[src/rtl/pdm_modulator.sv]
// pdm_modulator: first-order sigma-delta modulator, 8-bit signed PCM in, 1-bit PDM out
// Ports:
//   clk, rst_n         clock, asynchronous active-low reset
//   enable_i           1 = modulate, 0 = idle (counters, accumulator cleared; FIFO kept)
//   sample_in_i        signed PCM sample, accepted when sample_valid_i && sample_ready_o
//   sample_valid_i     sample_in_i is valid
//   sample_ready_o     FIFO not full (registered occupancy)
//   pdm_out_o          PDM bitstream
//   bit_strobe_o       one-clk pulse when pdm_out_o takes a new bit
//   underrun_o         one-clk pulse with the strobe of a sample boundary that found the FIFO empty
module pdm_modulator #(
  parameter int DIV   = 100,
  parameter int OSR   = 16,
  parameter int DEPTH = 4
) (
  input  logic       clk,
  input  logic       rst_n,
  input  logic       enable_i,
  input  logic [7:0] sample_in_i,
  input  logic       sample_valid_i,
  output logic       sample_ready_o,
  output logic       pdm_out_o,
  output logic       bit_strobe_o,
  output logic       underrun_o
);
  localparam int AW = $clog2(DEPTH);
  localparam int DW = $clog2(DIV);
  localparam int BW = $clog2(OSR);
  typedef enum logic [1:0] {IDLE, PRIME, RUN} state_t;
  state_t state_q, state_d;
  logic [7:0] mem_q [DEPTH];
  logic [AW-1:0] wr_q, rd_q;
  logic [AW:0] cnt_q, cnt_d;
  logic ready_q;
  logic [DW-1:0] div_q, div_d;
  logic [BW-1:0] bit_q, bit_d;
  logic [7:0] acc_q, acc_d, cur_q, cur_d;
  logic pdm_q, pdm_d, stb_q, stb_d, und_q, und_d;
  logic push, pop, empty, compute, last;
  logic [8:0] sum;
  assign push = sample_valid_i && ready_q;
  assign empty = cnt_q == '0;
  assign compute = div_q == DW'(DIV - 1);
  assign last = bit_q == BW'(OSR - 1);
  // offset-binary view of the sample (MSB inverted = +128), carry out is the PDM bit
  assign sum = {1'b0, acc_q} + {1'b0, ~cur_q[7], cur_q[6:0]};
  assign cnt_d = cnt_q + (AW+1)'(push) - (AW+1)'(pop);
  always_comb begin
    state_d = state_q;
    pop = 1'b0;
    div_d = div_q;
    bit_d = bit_q;
    acc_d = acc_q;
    cur_d = cur_q;
    pdm_d = pdm_q;
    stb_d = 1'b0;
    und_d = 1'b0;
    case (state_q)
      IDLE: begin
        div_d = '0;
        bit_d = '0;
        acc_d = '0;
        pdm_d = 1'b0;
        state_d = enable_i ? PRIME : IDLE;
      end
      PRIME: begin
        pdm_d = 1'b0;
        if (!enable_i) state_d = IDLE;
        else if (!empty) begin
          pop = 1'b1;
          cur_d = mem_q[rd_q];
          div_d = '0;
          bit_d = '0;
          state_d = RUN;
        end
      end
      RUN: begin
        if (!enable_i) begin
          state_d = IDLE;
          div_d = '0;
          bit_d = '0;
          acc_d = '0;
          cur_d = '0;
          pdm_d = 1'b0;
        end else begin
          div_d = compute ? '0 : div_q + 1'b1;
          if (compute) begin
            acc_d = sum[7:0];
            pdm_d = sum[8];
            stb_d = 1'b1;
            bit_d = last ? '0 : bit_q + 1'b1;
            pop = last && !empty;
            und_d = last && empty;
            // an empty FIFO at the boundary falls back to mid-scale silence
            if (last) cur_d = empty ? 8'd0 : mem_q[rd_q];
          end
        end
      end
      default: state_d = IDLE;
    endcase
  end
  always_ff @(posedge clk) if (push) mem_q[wr_q] <= sample_in_i;
  always_ff @(posedge clk or negedge rst_n) begin
    if (!rst_n) begin
      state_q <= IDLE;
      wr_q <= '0;
      rd_q <= '0;
      cnt_q <= '0;
      ready_q <= 1'b0;
      div_q <= '0;
      bit_q <= '0;
      acc_q <= '0;
      cur_q <= '0;
      pdm_q <= 1'b0;
      stb_q <= 1'b0;
      und_q <= 1'b0;
    end else begin
      state_q <= state_d;
      wr_q <= push ? wr_q + 1'b1 : wr_q;
      rd_q <= pop ? rd_q + 1'b1 : rd_q;
      cnt_q <= cnt_d;
      ready_q <= cnt_d != (AW+1)'(DEPTH);
      div_q <= div_d;
      bit_q <= bit_d;
      acc_q <= acc_d;
      cur_q <= cur_d;
      pdm_q <= pdm_d;
      stb_q <= stb_d;
      und_q <= und_d;
    end
  end
  assign sample_ready_o = ready_q;
  assign pdm_out_o = pdm_q;
  assign bit_strobe_o = stb_q;
  assign underrun_o = und_q;
endmodule

[config.mk]
export PLATFORM = asap7
export DESIGN_NAME = pdm_modulator
export DESIGN_NICKNAME = d
export VERILOG_FILES = /design/src/rtl/pdm_modulator.sv
export SDC_FILE = /design/constraint.sdc
export NUM_CORES = 1
export LEC_CHECK = 0
export BUFFER_PORTS_ARGS = -buffer_cell BUFx4_ASAP7_75t_R
export CORE_AREA = 1 1 10.5 10.7
export CORNER = TC
export DETAILED_ROUTE_END_ITERATION = 7
export DIE_AREA = 0 0 11.5 11.7
export GPL_ROUTABILITY_DRIVEN = 0
export PLACE_DENSITY_LB_ADDON = 0.05
export SETUP_SLACK_MARGIN = 5.0
export SKIP_CTS_REPAIR_TIMING = 1
export SYNTH_ARGS = -nofsm -noshare
export SYNTH_HDL_FRONTEND = slang
export SYNTH_SLANG_ARGS = --single-unit
[constraint.sdc]
# times in ps, capacitances in fF
create_clock -name clk -period 640 [get_ports clk]
set_input_delay 64 -clock clk [delete_from_list [all_inputs] [get_ports clk]]
set_output_delay 64 -clock clk [all_outputs]
set_load 1 [all_outputs]
==> metrics.md, run 1 <==
| Metric | Value |
|---|---|
| Worst EP arrival | 450 ps |
| Hold Path Class | input port to asynchronous set/reset pin |
| IO Port Bufs | 15 |
| Ports | 16 |
| Detailed Route Iter0 Violations | 85 |
| Worst-case clock buffer depth | 2 |
| Slew HR | 52.6% |
| Yosys top cell by area | DFFASRHQNx1 |
| Vias in the first global route | 3233 |
| Vias | 3517 |
| Slowest cell delay on critical path | 85 ps |
| Initial Utilization | 62.4% |
| TNS Setup | 0 ps |
| Post-synthesis sequential area ratio | 43.9% |
| Placed wire-length estimate | 592 um |
| Vias per cell | 6.76 |
| Asr flop ratio synth | 55.6% |
| Synthesis-to-layout area growth | 9.94% |
| Core Util, Final | 68.6% |
| # diodes | 0 |
| Die Wd | 11.5 um |
| Top post-synthesis cells by area | DFFASRHQNx1 27%, DFFHQNx1 17%, OA21x2 11% |
| Share of layout cells above drive strength 1 | 34.0% |
| Critical path class | flop to flop |
| Startpoint Class | flop |
| Clock latency on the worst-skew pair | 65 ps |
| CTS root buf | BUFx2 |
| Actual slew at the worst max-slew pin | 152 ps |
| Commonest non-fill, non-tap cells in the layout | 72 x NAND2x1, 62 x OA21x2, 41 x INVx1, 40 x DFFASRHQNx1, 40 x TIEHIx1 |
| Worst VDD drop | 0.00252 V |
| WL/cell | 1.65 um |
| Worst reg2reg path depth | 10 |
| Top cell type's share of synthesized area | 27.2% |
| Nets | 458 |
| Internal power | 0.000384 W |
| Synth warn | 1 |
| Clk sink count | 72 |
| FF-to-FF Start | div_q[0] |
| Register bit count reported by yosys | 72 |
| Worst Path Required | 689 ps |
| Reg-to-reg slack, setup | 240 ps |
| Mapped Area | 55.8 sq um |
| Max-capacitance violation count | 0 |
| Leakage | 44.8 nW |
| Antenna Nets Post-Route | 0 |
| Final WL | 859 um |
| PwrDens | 9660 mW/mm^2 |
| Netlist cell types | 40 |
| First-pass GRT wire length | 1470 um |
| Hold WS | 5.80 ps |
| CTS Buf Count | 9 |
| RSZ-0062 raised after global routing | false |
| Post-Syn Instances | 399 |
| Avg Cell Area, Syn | 0.140 sq um |
| GR Util All Layers | 8.27% |
| Clock skew | 7.49 ps |
| Commonest non-fill, non-tap cell in the layout | NAND2x1 |
| Top_reg_cell synth | DFFASRHQNx1 |
| Sw frac | 35.2% |
| Setup-failing EPs final | 0 |
| Fin. max-slew vios | 0 |
| Clock Pin Slew Worst Setup and Hold Paths | 37 ps |
| Minimum clock period | 400 ps |
| Residual DRC | 0 |
| Hold Violations, Final | 0 |
| Max Clk Rate | 2500 MHz |
| Row Count | 35 |
| RR Endpoint | sample_ready_o |
| Pwr Total | 0.000592 W |
| Flop pwr share | 40.4% |
| Pin count of the biggest net entering global routing | 41 |
| Final period util | 62.5% |
| Die footprint | 135 sq um |
| Maximum fanout along the worst path | 6 |
| Post-Place Cells | 504 |
| Die extent in y | 11.7 um |
| Psw | 0.000209 W |
| Gate power share | 43.4% |
| Grt ovf | 0 |
| Pre-antenna DRT Iters | 3 |
| H-tree lvl count | 3 |
| Core Footprint | 89.3 sq um |
| Clock power frac | 16.3% |
| Slowest stage cell on the critical path | DFFASRHQNx1 |
| Final instance count without filler cells | 520 |
| CTS tree | done |
| CP endpoint kind | flop |
| CP Cell Sequence | OR2x2 -> OR4x1 -> OA31x2 -> OA21x2 -> OA21x2 -> FAx1 -> XNOR2x2 -> XNOR2x2 -> NAND2x1 -> OR3x1 |
| Status | finished clean |
-- per-stage QoR --
stage,worst slack [ps],area (sq um)
final,240,61.3
after global routing,228,61.3
after CTS,242,61.3
after detailed placement,246,59.4
after global placement,253,59.4
after floorplan,263,57.5
-- how the worst max path moves through the flow --
| stage | from | to | slack, ps | depth (start not counted) |
|---|---|---|---|---|
| floorplan | div_q[0] | sample_ready_o | 263 | 10 |
| global placement | div_q[0] | sample_ready_o | 253 | 10 |
| detailed placement | div_q[0] | sample_ready_o | 246 | 10 |
| CTS | div_q[0] | sample_ready_o | 242 | 10 |
| global route | div_q[0] | sample_ready_o | 228 | 10 |
| finish | div_q[0] | sample_ready_o | 240 | 10 |
-- registers in the layout (all words and copies together) (netlist names), 2 cells and up --
register / cells
mem_q: 32
acc_q: 8
cur_q: 8
div_q: 7
bit_q: 4
cnt_q: 3
rd_q: 2
state_q: 2
wr_q: 2
-- final cells by class --
class                   count  area [sq um]
flip-flops and latches     72          24.5
repair buffers             16          1.62
tie cells                  40          1.75
fillers                   478          28.0
clock inverters             3         0.248
multi-input cells         264          27.7
clock buffers              13          1.60
inverters                  42          1.85
well taps                  70          2.04
-- logic make-up after synthesis --
group,Yosys count,share of synthesized area (%)
compound gates,118,23.9
fa+ha+maj,5,1.31
flops,72,43.9
simple gates,130,21.3
buf+inv,62,6.33
other cells,1,0.0785
xor+xnor,11,3.16
-- synth_stat cells (all sizes together) (4+ instances only) --
library cell  count
OAI21             9
OA211            17
XOR2              4
AND2             10
AND4              6
AO21             12
OA21             62
INV              42
OR3              10
NAND2            73
NOR2              5
XNOR2             7
DFFASRHQN        40
AO221             5
OR2               6
OR4               6
DFFHQN           32
MAJ               4
AND3             10
BUF              20
-- routing by layer --
metal	up-vias	GRT usage (%)	routed length, um
M2	1961	19.0	349
M1	1402	-	-
M5	0	2.66	19
M4	18	1.91	57
M6	0	0	0
M3	136	16.9	434
M7	-	0	0
-- critical path, delay by kind of cell (launching register included) --
| family | cells | cell delay, ps |
|---|---|---|
| compound gates | 3 | 88 |
| xor+xnor | 2 | 70 |
| fa+ha+maj | 1 | 24 |
| flops | 1 | 85 |
| simple gates | 4 | 118 |
-- power by group through the flow --
| stage | clock [W] | sequential, W | combinational [W] |
|---|---|---|---|
| after floorplan | 0 | 0.000237 | 0.000248 |
| after global placement | 0 | 0.000244 | 0.000253 |
| after detailed placement | 0 | 0.000244 | 0.000256 |
| after CTS | 0.0000980 | 0.000239 | 0.000257 |
| after global routing | 0.000102 | 0.000243 | 0.000270 |
| final | 0.0000965 | 0.000239 | 0.000257 |
Note: power is estimated with default switching activity, not from simulation.
==> inputs of run 2 (changes only) <==
CORE_AREA = 1 1 10.6 10.8   (was 1 1 10.5 10.7)
DIE_AREA = 0 0 11.6 11.8   (was 0 0 11.5 11.7)
clock period = 390 ps   (was 640 ps; I/O delays follow)
==> metrics.md, run 2 (synthesized netlist as in run 1, its figures left out) <==
| Metric | Value |
|---|---|
| GR Util All Layers | 7.88% |
| IO Port Bufs | 15 |
| Max-capacitance violation count | 0 |
| Clock Pin Slew Worst Setup and Hold Paths | 35 ps |
| Leakage | 46.3 nW |
| Die Wd | 11.6 um |
| CTS tree | done |
| Die footprint | 137 sq um |
| Detailed Route Iter0 Violations | 56 |
| Nets | 479 |
| Clock latency on the worst-skew pair | 64 ps |
| CP Cell Sequence | OR2x2 -> OR4x1 -> OA31x2 -> OA21x2 -> OA21x2 -> FAx1 -> XNOR2x2 -> XNOR2x2 -> NAND2x1 -> OR3x1 |
| Worst Path Required | 436 ps |
| Worst EP arrival | 427 ps |
| Largest register by flop count | mem_q |
| Vias in the first global route | 3219 |
| H-tree lvl count | 3 |
| Hold Violations, Final | 0 |
| Status | finished clean |
| CP endpoint kind | flop |
| WL M2 | 356 um |
| Commonest non-fill, non-tap cell in the layout | NAND2x1 |
| Clock skew | 6.33 ps |
| Largest regs | mem_q x32, acc_q x8, cur_q x8 |
| Residual DRC | 0 |
| Pre-antenna DRT Iters | 3 |
| Cell area after layout | 62.5 sq um |
| TNS Setup | 0 ps |
| Clk sink count | 72 |
| Filler Cell Count | 535 |
| First-pass GRT wire length | 1420 um |
| Slowest stage cell on the critical path | DFFASRHQNx1 |
| Placed Area | 60.2 sq um |
| RSZ-0062 raised after global routing | true |
| Vias | 3579 |
| Largest register FFs | 32 |
| Final period util | 97.6% |
| Commonest non-fill, non-tap cells in the layout | 72 x NAND2x1, 62 x OA21x2, 41 x INVx1, 40 x DFFASRHQNx1, 40 x TIEHIx1 |
| Placed wire-length estimate | 582 um |
| Footprint of the multi-input gates | 27.7 sq um |
| Slowest cell delay on critical path | 79 ps |
| CTS root buf | BUFx2 |
| WL/cell | 1.55 um |
| PwrDens | 15000 mW/mm^2 |
| Share of layout cells above drive strength 1 | 36.9% |
| CTS Buf Count | 9 |
| Die extent in y | 11.8 um |
| Ports | 16 |
| Startpoint Class | flop |
| Vias per cell | 6.59 |
| Initial Utilization | 60.0% |
| Hold Path Class | input port to flop |
| M3 Wirelength | 414 um |
| Sequential Area | 24.5 sq um |
| Fin. max-slew vios | 0 |
| Routed wl M4 | 47 um |
| Slew HR | 52.9% |
| Grt ovf | 0 |
| Max Clk Rate | 2630 MHz |
| Pin count of the biggest net entering global routing | 41 |
| Minimum clock period | 381 ps |
| Synthesis-to-layout area growth | 12.1% |
| Maximum fanout along the worst path | 4 |
| Setup-failing EPs final | 0 |
| Row Count | 36 |
| Worst VDD drop | 0.00359 V |
| Worst-case clock buffer depth | 2 |
| Antenna Nets Post-Route | 0 |
| Critical path class | flop to flop |
| # diodes | 0 |
| Core Footprint | 92.9 sq um |
| Actual slew at the worst max-slew pin | 151 ps |
| Final WL | 840 um |
## run 2: cell types whose count changed in the layout (fill, tap and decap cells not counted)
| cell | delta |
|---|---|
| BUFx10 | -2 |
| BUFx2 | +12 |
| BUFx24 | -1 |
| BUFx3 | +10 |
| BUFx4 | -1 |
| BUFx4f | +3 |
| INVx3 | +1 |
| INVx5 | -1 |
## run 2: path summary, 6_finish.rpt
kind,slack [ps],to,cells past startpoint,start
max in group asynchronous,301,cur_q[3],4,rst_n
hold reg to reg,64,mem_q[2][1],2,mem_q[2][1]
setup / recovery,9,sample_ready_o,10,div_q[1]
hold / removal,9,state_q[1],3,enable_i
setup reg to reg,9,sample_ready_o,10,div_q[1]
min in group asynchronous,9,bit_q[1],3,rst_n
## run 2: critical path: cells and delay by family (launching register included)
kind | cells | cell delay (ps)
adder cells (fa/ha/maj) | 1 | 23
AO/OA/AOI/OAI | 3 | 82
AND/OR/NAND/NOR | 4 | 108
flip-flops | 1 | 79
XOR/XNOR | 2 | 69
## run 2: stage by stage
| stage | hold WS [ps] | std cells | utilization, % | total power, W | worst slack (ps) |
|---|---|---|---|---|---|
| CTS | -15.5 | 530 | 66.2 | 0.000937 | 6.02 |
| detailed placement | 61.6 | 514 | 64.8 | 0.000823 | 14.3 |
| global route | 3.62 | 543 | 67.2 | 0.000972 | 1.83 |
| floorplan | 17.8 | 438 | - | 0.000796 | 13.0 |
| finish | 8.86 | 543 | 67.2 | 0.000936 | 9.29 |
| global placement | 61.6 | 514 | 64.8 | 0.000818 | 18.5 |
## run 2: power by group
part           switching (W)  total (W)  internal [W]  leakage, nW
Sequential         0.0000727   0.000389      0.000316         13.7
Clock              0.0000757   0.000118     0.0000426         1.32
Combinational       0.000189   0.000429      0.000240         31.3
## run 2: area by class of cell
cell class              count  area share, %
multi-input cells         264           44.3
flip-flops and latches     72           39.2
repair buffers             37           5.27
well taps                  72           3.36
inverters                  42           2.96
tie cells                  40           2.80
clock buffers              13           1.73
clock inverters             3          0.350
## run 2: metal layers
metal	part of all wire (%)	global-route usage [%]	up-vias
M7	0	0	-
M6	0	0	0
M5	2.5	3.10	0
M4	5.6	1.74	22
M3	49	15.5	115
M2	42	18.4	1998
M1	-	-	1444
==> inputs of run 3 (changes only) <==
RECOVER_POWER = 100   (was not set)
REMOVE_ABC_BUFFERS = 1   (was not set)
==> metrics.md, run 3 (synthesized netlist as in run 1, its figures left out) <==
| Metric | Value |
|---|---|
| Row Count | 36 |
| RSZ-0062 raised after global routing | true |
| Max Clk Rate | 2640 MHz |
| M3 Wirelength | 449 um |
| Fin. max-slew vios | 0 |
| CTS tree | done |
| # diodes | 0 |
| PwrDens | 15200 mW/mm^2 |
| Largest regs | mem_q x32, acc_q x8, cur_q x8 |
| Slew HR | 50.8% |
| Clock Pin Slew Worst Setup and Hold Paths | 37 ps |
| Max-capacitance violation count | 0 |
| CP endpoint kind | flop |
| Worst VDD drop | 0.00432 V |
| Worst EP arrival | 427 ps |
| Share of layout cells above drive strength 1 | 37.0% |
| Initial Utilization | 60.0% |
| Top sig layer | M5 |
| Die footprint | 137 sq um |
| Hold Violations, Final | 0 |
| GR Util All Layers | 8.55% |
| Final WL | 898 um |
| Commonest non-fill, non-tap cells in the layout | 73 x NAND2x1, 62 x OA21x2, 42 x INVx1, 40 x DFFASRHQNx1, 40 x TIEHIx1 |
| Pre-antenna DRT Iters | 4 |
| Vias per cell | 6.72 |
| Worst Path Required | 438 ps |
| Antenna Nets Post-Route | 0 |
| Setup-failing EPs final | 0 |
| Leakage | 47.0 nW |
| IO Port Bufs | 15 |
| Clock skew | 7.33 ps |
| Vias in the first global route | 3385 |
| First-pass GRT wire length | 1510 um |
| Largest register FFs | 32 |
| Hold Path Class | input port to flop |
| Routed wl M4 | 79 um |
| Grt ovf | 0 |
| WL/cell | 1.64 um |
| CTS root buf | BUFx2 |
| TNS Setup | 0 ps |
| CTS Buf Count | 9 |
| Pwr Total | 0.000955 W |
| Maximum fanout along the worst path | 4 |
| Largest register by flop count | mem_q |
| Clock latency on the worst-skew pair | 66 ps |
| Final period util | 97.1% |
| Pin count of the biggest net entering global routing | 41 |
| Startpoint Class | flop |
| Actual slew at the worst max-slew pin | 157 ps |
| Residual DRC | 0 |
| H-tree lvl count | 3 |
| Ports | 16 |
| Die Wd | 11.6 um |
| Core Footprint | 92.9 sq um |
| Clk sink count | 72 |
| Status | finished clean |
| Commonest non-fill, non-tap cell in the layout | NAND2x1 |
| Die extent in y | 11.8 um |
| Minimum clock period | 379 ps |
| Critical path class | flop to flop |
| Synthesis-to-layout area growth | 12.8% |
| Vias | 3682 |
| Nets | 484 |
| WL M2 | 351 um |
| Detailed Route Iter0 Violations | 94 |
| Worst-case clock buffer depth | 2 |
| Placed wire-length estimate | 623 um |
==> run 3: changes by cell type in the layout (fill, tap and decap cells not counted), sizes merged <==
cell and change:
INV +1, BUF +4
==> run 3: stage by stage <==
step	hold WS, ps	cell area [sq um]	utilization, %	worst slack [ps]	instances
global route	0.430	62.9	67.7	1.72	548
detailed placement	61.2	60.3	64.9	11.6	515
finish	7.81	62.9	67.7	11.2	548
CTS	-16.7	61.8	66.5	2.59	531
floorplan	17.8	55.8	-	13.0	418
global placement	61.2	60.3	64.9	18.1	515
==> run 3: worst paths after layout <==
check	from	end	slack, ps	depth (start not counted)
min in group asynchronous	rst_n	cur_q[6]	13	4
worst min register to register	mem_q[3][2]	mem_q[3][2]	64	2
worst max register to register	div_q[1]	sample_ready_o	11	10
worst max-delay path	div_q[1]	sample_ready_o	11	10
max in group asynchronous	rst_n	rd_q[0]	276	5
worst min-delay path	enable_i	state_q[1]	8	3
==> run 3: critical path, stage by stage, from the launching register on <==
cell         delay, ps
DFFASRHQNx1         72
OR2x2               33
OR4x1               49
OA31x2              30
OA21x2              28
OA21x2              27
FAx1                23
XNOR2x2             41
XNOR2x2             29
NAND2x1             12
OR3x1               19
==> run 3: layout make-up <==
class                           count  area (sq um)
Clock buffer                       12          1.18
Sequential cell                    72          24.5
Inverter                           42          1.84
Timing Repair Buffer               42          3.65
Tap cell                           72          2.10
Clock inverter                      4         0.292
Tie cell                           40          1.75
Multi-Input combinational cell    264          27.6
Fill cell                         508          30.0
==> run 3: report_power, final <==
part	leakage (nW)	internal [W]	total (W)	switching (W)
sequential	13.7	0.000316	0.000389	0.0000725
clock	1.67	0.0000532	0.000131	0.0000777
combinational	31.7	0.000242	0.000435	0.000193
==> run 3: metal layers <==
layer,vias to the layer above,global-route usage (%)
M1,1454,-
M2,2049,19.7
M3,160,17.2
M4,19,2.82
M5,0,2.21
M6,0,0
M7,-,0
